File: config.mk
export PLATFORM = asap7
export DESIGN_NAME = sram_mem_ctrl_flat
export DESIGN_NICKNAME = d
export VERILOG_FILES = /design/src/rtl/sram_mem_ctrl_if.sv /design/src/rtl/sram_mem_ctrl.sv /design/src/flat_wrapper.sv
export SDC_FILE = /design/constraint.sdc
export NUM_CORES = 1
export LEC_CHECK = 0
export ABC_CLOCK_PERIOD_IN_PS = 387
export BUFFER_PORTS_ARGS = -buffer_cell BUFx2_ASAP7_75t_R
export CAP_MARGIN = 10
export CORE_MARGIN = 0.75
export CORE_UTILIZATION = 45
export CORNER = WC
export CTS_BUF_LIST = BUFx4_ASAP7_75t_R
export DETAILED_ROUTE_END_ITERATION = 16
export PLACE_DENSITY = 0.71
export SLEW_MARGIN = 30
export SYNTH_ARGS = -nofsm -noshare
export SYNTH_HDL_FRONTEND = slang
export SYNTH_SLANG_ARGS = --single-unit
File: constraint.sdc
# times in ps, capacitances in fF
create_clock -name clk -period 387 [get_ports clk]
set_input_delay 58.05 -clock clk [delete_from_list [all_inputs] [get_ports clk]]
set_output_delay 58.05 -clock clk [all_outputs]
set_load 0.5 [all_outputs]
File: src/rtl/sram_mem_ctrl_if.sv
// Bus bundle between the MEM-stage pipeline and the data-memory controller,
// including the pin-level signals toward the external asynchronous SRAM.
interface sram_mem_ctrl_if #(
  parameter int unsigned ADDR_W = 18
);
  logic              Mem_R_En;
  logic              Mem_W_En;
  logic [31:0]       Addr;
  logic [31:0]       Wr_Data;
  logic [31:0]       Rd_Data;
  logic              Ready;
  logic [ADDR_W-1:0] SRAM_Addr;
  logic [15:0]       SRAM_Dout;
  logic [15:0]       SRAM_Din;
  logic              SRAM_DQ_Oe;
  logic              SRAM_WE_N;

  modport slave (
    input  Mem_R_En, Mem_W_En, Addr, Wr_Data, SRAM_Din,
    output Rd_Data, Ready, SRAM_Addr, SRAM_Dout, SRAM_DQ_Oe, SRAM_WE_N
  );

  modport master (
    output Mem_R_En, Mem_W_En, Addr, Wr_Data, SRAM_Din,
    input  Rd_Data, Ready, SRAM_Addr, SRAM_Dout, SRAM_DQ_Oe, SRAM_WE_N
  );
endinterface

File: src/rtl/sram_mem_ctrl.sv
// MEM-stage data-memory controller: splits each 32-bit load/store into two
// 16-bit asynchronous SRAM accesses and holds Ready low until it completes.
module sram_mem_ctrl #(
  parameter logic [31:0] BASE_ADDR = 32'd1024,
  parameter int unsigned ADDR_W    = 18,
  parameter int unsigned WAIT      = 2
) (
  input  logic           clk,
  input  logic           rst,
  sram_mem_ctrl_if.slave bus
);
  localparam int unsigned      IDX_W    = ADDR_W - 1;
  localparam int unsigned      CNT_W    = (WAIT > 2) ? $clog2(WAIT) : 1;
  localparam logic [CNT_W-1:0] CNT_LAST = CNT_W'(WAIT - 1);

  typedef enum logic [1:0] {IDLE, LO, HI, DONE} state_t;

  state_t            state;
  logic [CNT_W-1:0]  cnt;
  logic [IDX_W-1:0]  idx;
  logic [31:0]       data;
  logic              wr;
  logic [31:0]       rd_data;
  logic [ADDR_W-1:0] sram_addr;
  logic [15:0]       sram_dout;
  logic              sram_oe;
  logic              sram_we_n;

  logic              req;
  logic [IDX_W-1:0]  req_idx;
  logic [CNT_W-1:0]  cnt_inc;
  logic              half_last;

  assign req       = bus.Mem_R_En | bus.Mem_W_En;
  assign req_idx   = IDX_W'((bus.Addr - BASE_ADDR) >> 2);
  assign cnt_inc   = cnt + CNT_W'(1);
  assign half_last = (cnt == CNT_LAST);

  // Freeze begins in the same cycle a request appears; release in DONE.
  assign bus.Ready      = ((state == IDLE) && !req) || (state == DONE);
  assign bus.Rd_Data    = rd_data;
  assign bus.SRAM_Addr  = sram_addr;
  assign bus.SRAM_Dout  = sram_dout;
  assign bus.SRAM_DQ_Oe = sram_oe;
  assign bus.SRAM_WE_N  = sram_we_n;

  // SRAM pin values are loaded one edge ahead so they are registered yet
  // valid for the whole cycle they belong to.
  always_ff @(posedge clk or negedge rst) begin
    if (!rst) begin
      state     <= IDLE;
      cnt       <= '0;
      idx       <= '0;
      data      <= '0;
      wr        <= 1'b0;
      rd_data   <= '0;
      sram_addr <= '0;
      sram_dout <= '0;
      sram_oe   <= 1'b0;
      sram_we_n <= 1'b1;
    end else begin
      case (state)
        IDLE: begin
          if (req) begin
            idx       <= req_idx;
            data      <= bus.Wr_Data;
            wr        <= bus.Mem_W_En;
            cnt       <= '0;
            sram_addr <= {req_idx, 1'b0};
            sram_dout <= bus.Wr_Data[15:0];
            sram_oe   <= bus.Mem_W_En;
            sram_we_n <= !bus.Mem_W_En;
            state     <= LO;
          end
        end
        LO: begin
          if (half_last) begin
            if (!wr) rd_data[15:0] <= bus.SRAM_Din;
            cnt       <= '0;
            sram_addr <= {idx, 1'b1};
            sram_dout <= data[31:16];
            sram_we_n <= !wr;
            state     <= HI;
          end else begin
            cnt       <= cnt_inc;
            sram_we_n <= !(wr && (cnt_inc != CNT_LAST));
          end
        end
        HI: begin
          if (half_last) begin
            if (!wr) rd_data[31:16] <= bus.SRAM_Din;
            cnt       <= '0;
            sram_oe   <= 1'b0;
            sram_we_n <= 1'b1;
            state     <= DONE;
          end else begin
            cnt       <= cnt_inc;
            sram_we_n <= !(wr && (cnt_inc != CNT_LAST));
          end
        end
        DONE: state <= IDLE;
        default: state <= IDLE;
      endcase
    end
  end
endmodule

File: src/flat_wrapper.sv
// flat-port wrapper written by rule: the top's interface ports become plain ports
module sram_mem_ctrl_flat 
#(
  parameter logic [31:0] BASE_ADDR = 32'd1024,
  parameter int unsigned ADDR_W    = 18,
  parameter int unsigned WAIT      = 2
)
  (clk, rst, bus_Mem_R_En, bus_Mem_W_En, bus_Addr, bus_Wr_Data, bus_SRAM_Din, bus_Rd_Data, bus_Ready, bus_SRAM_Addr, bus_SRAM_Dout, bus_SRAM_DQ_Oe, bus_SRAM_WE_N);
  sram_mem_ctrl_if #(.ADDR_W(ADDR_W)) bus_i ();
  input  logic clk;
  input  logic rst;
  input wire logic [$bits(bus_i.Mem_R_En)-1:0] bus_Mem_R_En;
  input wire logic [$bits(bus_i.Mem_W_En)-1:0] bus_Mem_W_En;
  input wire logic [$bits(bus_i.Addr)-1:0] bus_Addr;
  input wire logic [$bits(bus_i.Wr_Data)-1:0] bus_Wr_Data;
  input wire logic [$bits(bus_i.SRAM_Din)-1:0] bus_SRAM_Din;
  output wire logic [$bits(bus_i.Rd_Data)-1:0] bus_Rd_Data;
  output wire logic [$bits(bus_i.Ready)-1:0] bus_Ready;
  output wire logic [$bits(bus_i.SRAM_Addr)-1:0] bus_SRAM_Addr;
  output wire logic [$bits(bus_i.SRAM_Dout)-1:0] bus_SRAM_Dout;
  output wire logic [$bits(bus_i.SRAM_DQ_Oe)-1:0] bus_SRAM_DQ_Oe;
  output wire logic [$bits(bus_i.SRAM_WE_N)-1:0] bus_SRAM_WE_N;
  assign bus_i.Mem_R_En = bus_Mem_R_En;
  assign bus_i.Mem_W_En = bus_Mem_W_En;
  assign bus_i.Addr = bus_Addr;
  assign bus_i.Wr_Data = bus_Wr_Data;
  assign bus_i.SRAM_Din = bus_SRAM_Din;
  assign bus_Rd_Data = bus_i.Rd_Data;
  assign bus_Ready = bus_i.Ready;
  assign bus_SRAM_Addr = bus_i.SRAM_Addr;
  assign bus_SRAM_Dout = bus_i.SRAM_Dout;
  assign bus_SRAM_DQ_Oe = bus_i.SRAM_DQ_Oe;
  assign bus_SRAM_WE_N = bus_i.SRAM_WE_N;
  sram_mem_ctrl #(.BASE_ADDR(BASE_ADDR), .ADDR_W(ADDR_W), .WAIT(WAIT)) u_core (.clk(clk), .rst(rst), .bus(bus_i));
endmodule
==> flow_summary.ini, run 1 <==
[yosys]
yosys_warnings = 1
synthAdderAreaFrac_pct = 0
async_reset_ff_share_pct = 100.0
synth_xor_area_share_pct = 1.518
ys_ff_latch = 105
synth_ff_type = DFFASRHQNx1
synth-seq-area-share_pct = 53.84
synth_comb_area_leader = compound AO/OA/AOI/OAI gates
synth_cell_types = 28
syn_area_sq_um = 73.94
synth_cells = 487
synth_compound_area_share_pct = 24.97
avgSynthCellArea_sq_um = 0.1518
yosys.area_share.simple_pct = 11.50

[routing]
drc = 0
vias = 5672
ant_nets = 0
post_drt_wl_per_cell_microns = 1.783
routed_via_density = 6.219
dr.pass1.iters = 2
wirelength_microns = 1626
drt_iter0_drc = 119

[power]
p_leak_uw = 0.9206
power.density_mw_per_mm2 = 14260
ir_drop_v = 0.004444
finalPower_uw = 1454
power_switching_uw = 530.2
swShare_pct = 36.45
seqPwrFrac_pct = 37.7
p_int_uw = 923.2
clkPwrFrac_pct = 9.0
combPwrFrac_pct = 53.3

[floorplan]
die_w_microns = 14.32
io_pins = 153
dieArea_sq_um = 205.0
core_sq_um = 162.4
die_h_microns = 14.32
start_util_pct = 45.52
rows = 47

[outcome]
failed_checks = setup timing
status = complete, but fails checks

[timing]
hold_viol_final = 0
max_freq_mhz = 2275
rsz0062_at_grt = true
holdWs_ps = 6.137
slew_headroom_pct = 42.17
skew_ps = 8.162
timing.final.crit_share_pct = 113.6
setup_viol = 60
drv_slew = 0
min_period_ps = 439.5
finalWorstSetupSlack_ps = -52.53
tightest_slew_ps = 185.0

[worst_setup_path]
crit_arrival_ps = 381
crit_required_ps = 329
path_class = flop to primary output
r2r_setup_slack_ps = -35
critPathMaxFanout = 2
crit_path_end_kind = primary output
cp-start-kind = flop

[clocking]
clkLatencyLatePin_ps = 99
cts_htree_levels = 3
cts_inserted_buffers = 9
clock_sinks = 105
cts.clk_slew.worst_paths_ps = 49
clk_path_buf_depth = 2
root_buffer = BUFx4
tritoncts = built

[grt]
grt_usage_pct = 9.461
gr-usage-m2_pct = 20.53
busiest_layer = M2
gr-usage-m3_pct = 19.16
grt_first_pass_wirelength_microns = 2563
grt-ovfl-total = 0
grt_pass1_vias = 5479
grt_max_degree = 39
globalRoutem4Util_pct = 3.244

[place]
dp.cells = 822
gp_congestion = 0.5454
pre_cts_ws_ps = -14.38
portBuffers = 137
place_hpwl_microns = 1094
dpl_cell_area_sq_um = 91.59

[cells_and_area]
area_delta_synth_final_pct = 37.96
drive_gt1_share_pct = 44.87
final_common_cell = BUFx2
nFillCells = 854
seqCellArea_sq_um = 39.80
final_area_sq_um = 102.0
final_cell_mix = BUFx2, DFFASRHQNx1, TIEHIx1
diodes = 0
nets = 897
multi_input_area_sq_um = 29.50
finalNonFillerCells = 912

[worst_hold_path]
hold_class = input pin to flop

[flow_run]
drv_cap = 0
state kept, by name (all words and copies together), names as in the netlist:
name	count
u_core.idx	17
u_core.wr	1
u_core.cnt	1
u_core.bus.SRAM_Dout	16
u_core.bus.SRAM_DQ_Oe	1
u_core.state	2
u_core.data	16
u_core.bus.Rd_Data	32
u_core.bus.SRAM_WE_N	1
u_core.bus.SRAM_Addr	18
synthesized netlist by cell type (9+ instances only):
library cell	number	share of area, %
AND2x2	9	1.1
AND3x1	11	1.3
AO21x1	33	3.9
AOI21x1	34	5.4
BUFx2	25	2.5
DFFASRHQNx1	105	54
INVx1	77	4.6
NAND2x1	35	4.1
NOR2x1	27	3.2
OA211x2	26	4.1
OA21x2	40	5.5
OAI21x1	27	4.3
worst paths after layout:
path / cells after the start / end / from
max in group asynchronous: 4 / u_core.bus.SRAM_Dout[7]$_DFFE_PN0P_ / rst
worst max register to register: 8 / u_core.bus.Rd_Data[29]$_DFFE_PN0P_ / u_core.state[0]$_DFFE_PN0P_
worst min-delay path: 4 / u_core.bus.SRAM_Dout[14]$_DFFE_PN0P_ / bus_Wr_Data[14]
worst max-delay path: 5 / bus_Ready / u_core.state[1]$_DFFE_PN0P_
worst min register to register: 1 / u_core.idx[9]$_DFFE_PN0P_ / u_core.idx[9]$_DFFE_PN0P_
min in group asynchronous: 3 / u_core.data[28]$_DFFE_PN0P_ / rst
power groups by stage:
stage | combinational [uW] | sequential (uW) | clock (uW)
2_1_floorplan | 508 | 540 | 0
3_3_place_gp | 665 | 549 | 0
4_1_cts | 722 | 543 | 133
5_1_grt | 817 | 558 | 140
6_report | 775 | 549 | 131
3_5_place_dp | 675 | 549 | 0
stage by stage:
stage                     util, %  setup TNS [ps]
after global placement      56.40          -18.67
after CTS                   60.78           -1073
after global routing        62.81           -1744
final                       62.81           -1152
after detailed placement    56.40          -37.12
after floorplan                 -          -275.3
area by class of cell:
type                       instances  area share [%]
clock buffer                       9          0.9005
clock inverter                     7           1.043
inverter                          78           3.431
multi-input combinational        273           28.92
sequential                       105           39.02
tap                               94           2.687
tie                              105           4.503
timing repair buffer             241           19.50
worst max-delay path: stages, from the launching register on:
cell	delay, ps
DFFASRHQNx1	110
OA211x2	71
BUFx6f	30
BUFx6f	25
NOR2x2	17
BUFx3	27
per-layer routing:
| metal | wire length, microns | part of all wire (%) |
|---|---|---|
| M2 | 583 | 36 |
| M3 | 812 | 50 |
| M4 | 172 | 11 |
| M5 | 58 | 3.6 |
| M6 | 0 | 0 |
| M7 | 0 | 0 |
cells by family after synthesis:
family                    after synthesis
AOI/OAI and AO/OA                     168
buffers and inverters                 110
xor gates and xnor gates                7
and+or+nand+nor                        96
other                                   1
DFF                                   105
timing repair:
| item | 4_1_cts | 5_1_grt |
|---|---|---|
| gates cloned | 2 | 4 |
| pin swaps | 4 | 4 |
| endpoints found under the setup margin | 52 | 83 |
| hold buffers | 45 | 6 |
| setup buffers | 9 | 9 |
| endpoints found under the hold margin | 93 | 6 |
| resized for setup | 33 | 35 |
Power figures use the tool's default switching activity.
==> inputs of run 2 (changes only) <==
Settings changed: SETUP_SLACK_MARGIN from default to 15.0.
==> flow_summary.ini, run 2 (synthesized netlist as in run 1, its figures left out) <==
[worst_setup_path]
crit_required_ps = 329
reg2reg_to = u_core.bus.SRAM_Addr[13]$_DFFE_PN0P_
crit_path_end_kind = primary output
critPathMaxFanout = 2
r2r_setup_slack_ps = -17
cp-start-kind = flop
crit_arrival_ps = 357
path_class = flop to primary output
r2r_start = u_core.state[1]$_DFFE_PN0P_
rr_worst_depth = 7

[routing]
vias = 5817
m2Wirelength_microns = 574
ant_nets = 0
routed_via_density = 6.309
m4_wirelength_microns = 188
post_drt_wl_per_cell_microns = 1.845
drt_iter0_drc = 178
wirelength_microns = 1701
m3WireLength_microns = 878
drc = 0
dr.pass1.iters = 4

[timing]
rsz0062_at_grt = true
setup_viol = 43
timing.final.crit_share_pct = 107.4
hold_viol_final = 0
finalWorstSetupSlack_ps = -28.50
min_period_ps = 415.5
tightest_slew_ps = 147.1
max_freq_mhz = 2407
drv_slew = 0
slew_headroom_pct = 54.04
skew_ps = 6.886

[clocking]
tritoncts = built
cts_inserted_buffers = 9
clk_path_buf_depth = 2
cts_htree_levels = 3
clock_sinks = 105
cts.clk_slew.worst_paths_ps = 48
root_buffer = BUFx4
clkLatencyLatePin_ps = 98

[grt]
grt_first_pass_wirelength_microns = 2667
grt-ovfl-total = 0
grt_pass1_vias = 5679
grt_usage_pct = 9.954
grt_max_degree = 41

[cells_and_area]
finalNonFillerCells = 922
diodes = 0
nets = 907
final_cell_mix = BUFx2, DFFASRHQNx1, TIEHIx1
final_area_sq_um = 104.8
drive_gt1_share_pct = 47.22
final_common_cell = BUFx2
largest_reg_flops = 32
final_util_pct = 64.51
area_delta_synth_final_pct = 41.71

[power]
ir_drop_v = 0.004144
finalPower_uw = 1513
p_leak_uw = 0.9727
power.density_mw_per_mm2 = 14440

[worst_hold_path]
hp-start = bus_Wr_Data[4]
hold_class = input pin to flop
min_to = u_core.bus.SRAM_Dout[4]$_DFFE_PN0P_
worstHoldPathCells = 4

[floorplan]
core_sq_um = 162.4
start_util_pct = 45.52
die_h_microns = 14.32
dieArea_sq_um = 205.0
rows = 47
die_w_microns = 14.32
io_pins = 153

[place]
portBuffers = 137
place_hpwl_microns = 1087
gp_congestion = 0.5600
dpl_cell_area_sq_um = 91.72
dp.cells = 821
pre_cts_ws_ps = -21.35

[flow_run]
drv_cap = 0

[outcome]
status = complete, but fails checks
failed_checks = setup timing
-- run 2: changes by cell type in the layout (fill, tap and decap cells not counted), moves of 3 or more --
cell,previous run,this run
BUFx12f,2,5
BUFx2,201,204
BUFx6f,21,15
NAND2x1,21,6
NAND2x2,14,29
-- run 2: layout make-up --
cell class	instances	area (sq um)
clock buffer	10	1.021
clock inverter	6	1.035
fill	821	57.63
inverter	78	3.499
multi-input combinational	275	30.76
sequential	105	39.80
tap	94	2.741
tie	105	4.593
timing repair buffer	249	21.32
-- run 2: worst max-delay path by stage --
stage | startpoint | to | slack [ps] | depth (start not counted)
after floorplan | u_core.state[1]$_DFFE_PN0P_ | u_core.bus.SRAM_Dout[12]$_DFFE_PN0P_ | -12 | 7
after global placement | u_core.state[0]$_DFFE_PN0P_ | u_core.bus.SRAM_Addr[14]$_DFFE_PN0P_ | -17 | 5
after detailed placement | u_core.state[0]$_DFFE_PN0P_ | u_core.bus.SRAM_Addr[14]$_DFFE_PN0P_ | -21 | 5
after CTS | u_core.state[0]$_DFFE_PN0P_ | bus_Ready | -33 | 4
after global routing | u_core.state[1]$_DFFE_PN0P_ | bus_Ready | -45 | 4
final | u_core.state[1]$_DFFE_PN0P_ | bus_Ready | -29 | 4
-- run 2: metal layers --
layer	global-route usage, %	part of all wire [%]	vias to the layer above
M6	0	0	0
M7	0	0	-
M4	3.148	11	81
M1	-	-	2163
M5	3.371	3.5	0
M3	20.59	52	402
M2	21.58	34	3171
-- run 2: power breakdown --
group | leakage (uW) | internal, uW | switching (uW)
sequential | 0.265 | 455 | 101
clock | 0.0268 | 45.0 | 88.6
combinational | 0.681 | 459 | 363
-- run 2: critical path: stages, from the launching register on --
cell and delay, ps:
DFFASRHQNx1 107, OA211x2 77, BUFx12f 31, NOR2x2 16, BUFx3 27
-- run 2: metrics by stage --
step / TNS (ps) / hold slack [ps]
after floorplan: -275.3 / 15.21
after global placement: -25.03 / 82.19
after detailed placement: -58.53 / 83.53
after CTS: -1156 / 1.250
after global routing: -844.8 / 0.5324
final: -290.3 / 6.630
-- run 2: timing repair --
item,CTS,global route
setup endpoints to repair,82,97
cloned,7,6
hold endpoints to repair,91,2
resized for setup,40,50
pin swaps,3,7
setup buffers,13,14
hold buffers,44,2
==> inputs of run 3 (changes only) <==
Settings changed: BUFFER_PORTS_ARGS -buffer_cell BUFx2_ASAP7_75t_R to default, DONT_BUFFER_PORTS from default to 1, PLACE_DENSITY 0.71 to 0.62.
==> flow_summary.ini, run 3 (synthesized netlist as in run 1, its figures left out) <==
[floorplan]
core_sq_um = 162.4
io_pins = 153
rows = 47
dieArea_sq_um = 205.0
die_h_microns = 14.32
start_util_pct = 45.52
die_w_microns = 14.32

[clocking]
cts_htree_levels = 3
root_buffer = BUFx4
cts_inserted_buffers = 9
clkLatencyLatePin_ps = 99
cts.clk_slew.worst_paths_ps = 49
clock_sinks = 105
clk_path_buf_depth = 2
tritoncts = built

[worst_setup_path]
crit_required_ps = 460
path_class = flop to flop
crit_arrival_ps = 487
critPathBufInv = 3
crit_chain = OA211x2 > BUFx2 > AO31x2 > BUFx6f > BUFx6f > NOR2x1 > AO21x1
cpPeakStageDelay_ps = 111
cp-start-kind = flop
crit_start = u_core.state[1]$_DFFE_PN0P_
path_common_cell = BUFx6f
cp_top_family = compound AO/OA/AOI/OAI gates
r2r_start = u_core.state[1]$_DFFE_PN0P_
critPathMaxFanout = 7
crit_path_end_kind = flop
critPathSlowestCell = DFFASRHQNx1

[power]
seqPwrFrac_pct = 38.8
p_int_uw = 885.4
clkPwrFrac_pct = 9.3
power_switching_uw = 530.1
swShare_pct = 37.43
finalPower_uw = 1416
power.density_mw_per_mm2 = 14300
ir_drop_v = 0.004146
combPwrFrac_pct = 51.9
p_leak_uw = 0.9101

[timing]
finalWorstSetupSlack_ps = -26.75
holdWs_ps = 5.617
skew_ps = 8.155
tightest_slew_ps = 123.3
rsz0062_at_grt = true
tns_ps = -662.1
hold_viol_final = 0
setup_viol = 53
drv_slew = 0
timing.final.crit_share_pct = 106.9
max_freq_mhz = 2417
min_period_ps = 413.8
slew_headroom_pct = 61.46

[place]
pre_cts_ws_ps = -10.08
gp_congestion = 0.5716
portBuffers = 0
place_hpwl_microns = 1014

[grt]
grt_max_degree = 106
grt-ovfl-total = 0
grt_usage_pct = 10.50
grt_pass1_vias = 5415
grt_first_pass_wirelength_microns = 2757

[worst_hold_path]
hp-start = bus_Wr_Data[9]
hold_class = input pin to flop

[flow_run]
drv_cap = 0

[cells_and_area]
final_cell_mix = BUFx2, DFFASRHQNx1, TIEHIx1
diodes = 0
drive_gt1_share_pct = 40.26
nets = 834
nFillCells = 814
final_util_pct = 60.99
final_common_cell = BUFx2
largest_reg_flops = 32
area_delta_synth_final_pct = 33.98

[routing]
post_drt_wl_per_cell_microns = 2.075
dr.pass1.iters = 4
m2Wirelength_microns = 640
m3WireLength_microns = 913
vias = 5601
m4_wirelength_microns = 138
ant_nets = 0
drc = 0
routed_via_density = 6.597
wirelength_microns = 1762
drt_iter0_drc = 162

[outcome]
failed_checks = setup timing
status = complete, but fails checks
==> run 3: what timing repair did <==
action,4_1_cts,5_1_grt
setup buffers,16,5
cloned,10,1
endpoints found under the setup margin,68,100
hold buffers,113,3
endpoints found under the hold margin,199,30
pin swaps,5,4
==> run 3: area by class of cell <==
| class | instances | area, sq um | area share (%) |
|---|---|---|---|
| clock inverter | 7 | 0.8602 | 0.8684 |
| inverter | 78 | 3.514 | 3.547 |
| tap | 94 | 2.741 | 2.767 |
| sequential | 105 | 39.80 | 40.18 |
| tie | 105 | 4.593 | 4.636 |
| multi-input combinational | 274 | 29.77 | 30.06 |
| clock buffer | 9 | 0.9185 | 0.9273 |
| timing repair buffer | 177 | 16.85 | 17.02 |
==> run 3: path summary, 6_finish.rpt <==
kind                       cells after the start  slack [ps]                                   end
hold / removal                                 4           6   u_core.bus.SRAM_Dout[9]$_DFFE_PN0P_
setup reg to reg                               7         -27  u_core.bus.SRAM_Addr[11]$_DFFE_PN0P_
hold reg to reg                                1          81             u_core.idx[9]$_DFFE_PN0P_
min in group asynchronous                      4          22     u_core.bus.Rd_Data[9]$_DFFE_PN0P_
max in group asynchronous                      6         185      u_core.bus.SRAM_WE_N$_DFFE_PN1P_
setup / recovery                               7         -27  u_core.bus.SRAM_Addr[11]$_DFFE_PN0P_
==> run 3: worst min-delay path: stages <==
cell and delay [ps]:
BUFx2 24, OAI21x1 9, OA211x2 32, AOI21x1 12
==> run 3: stage by stage <==
stage / cell area, sq um / std cells
2_1_floorplan: 78.70 / 591
3_3_place_gp: 81.88 / 683
3_5_place_dp: 81.88 / 683
4_1_cts: 96.62 / 838
5_1_grt: 99.06 / 849
6_report: 99.06 / 849
==> run 3: power by group through the flow <==
stage	Clock, uW	Combinational [uW]	Sequential [uW]
global route	140	772	559
finish	131	736	550
CTS	133	703	547
floorplan	0	509	540
global placement	0	585	550
detailed placement	0	594	550
==> run 3: layer usage <==
layer | up-vias | global-route usage, % | part of all wire [%]
M7 | - | 0 | 0
M1 | 2015 | - | -
M5 | 0 | 3.492 | 4.0
M6 | 0 | 0 | 0
M2 | 3149 | 22.92 | 36
M4 | 85 | 2.764 | 7.8
M3 | 352 | 22.07 | 52
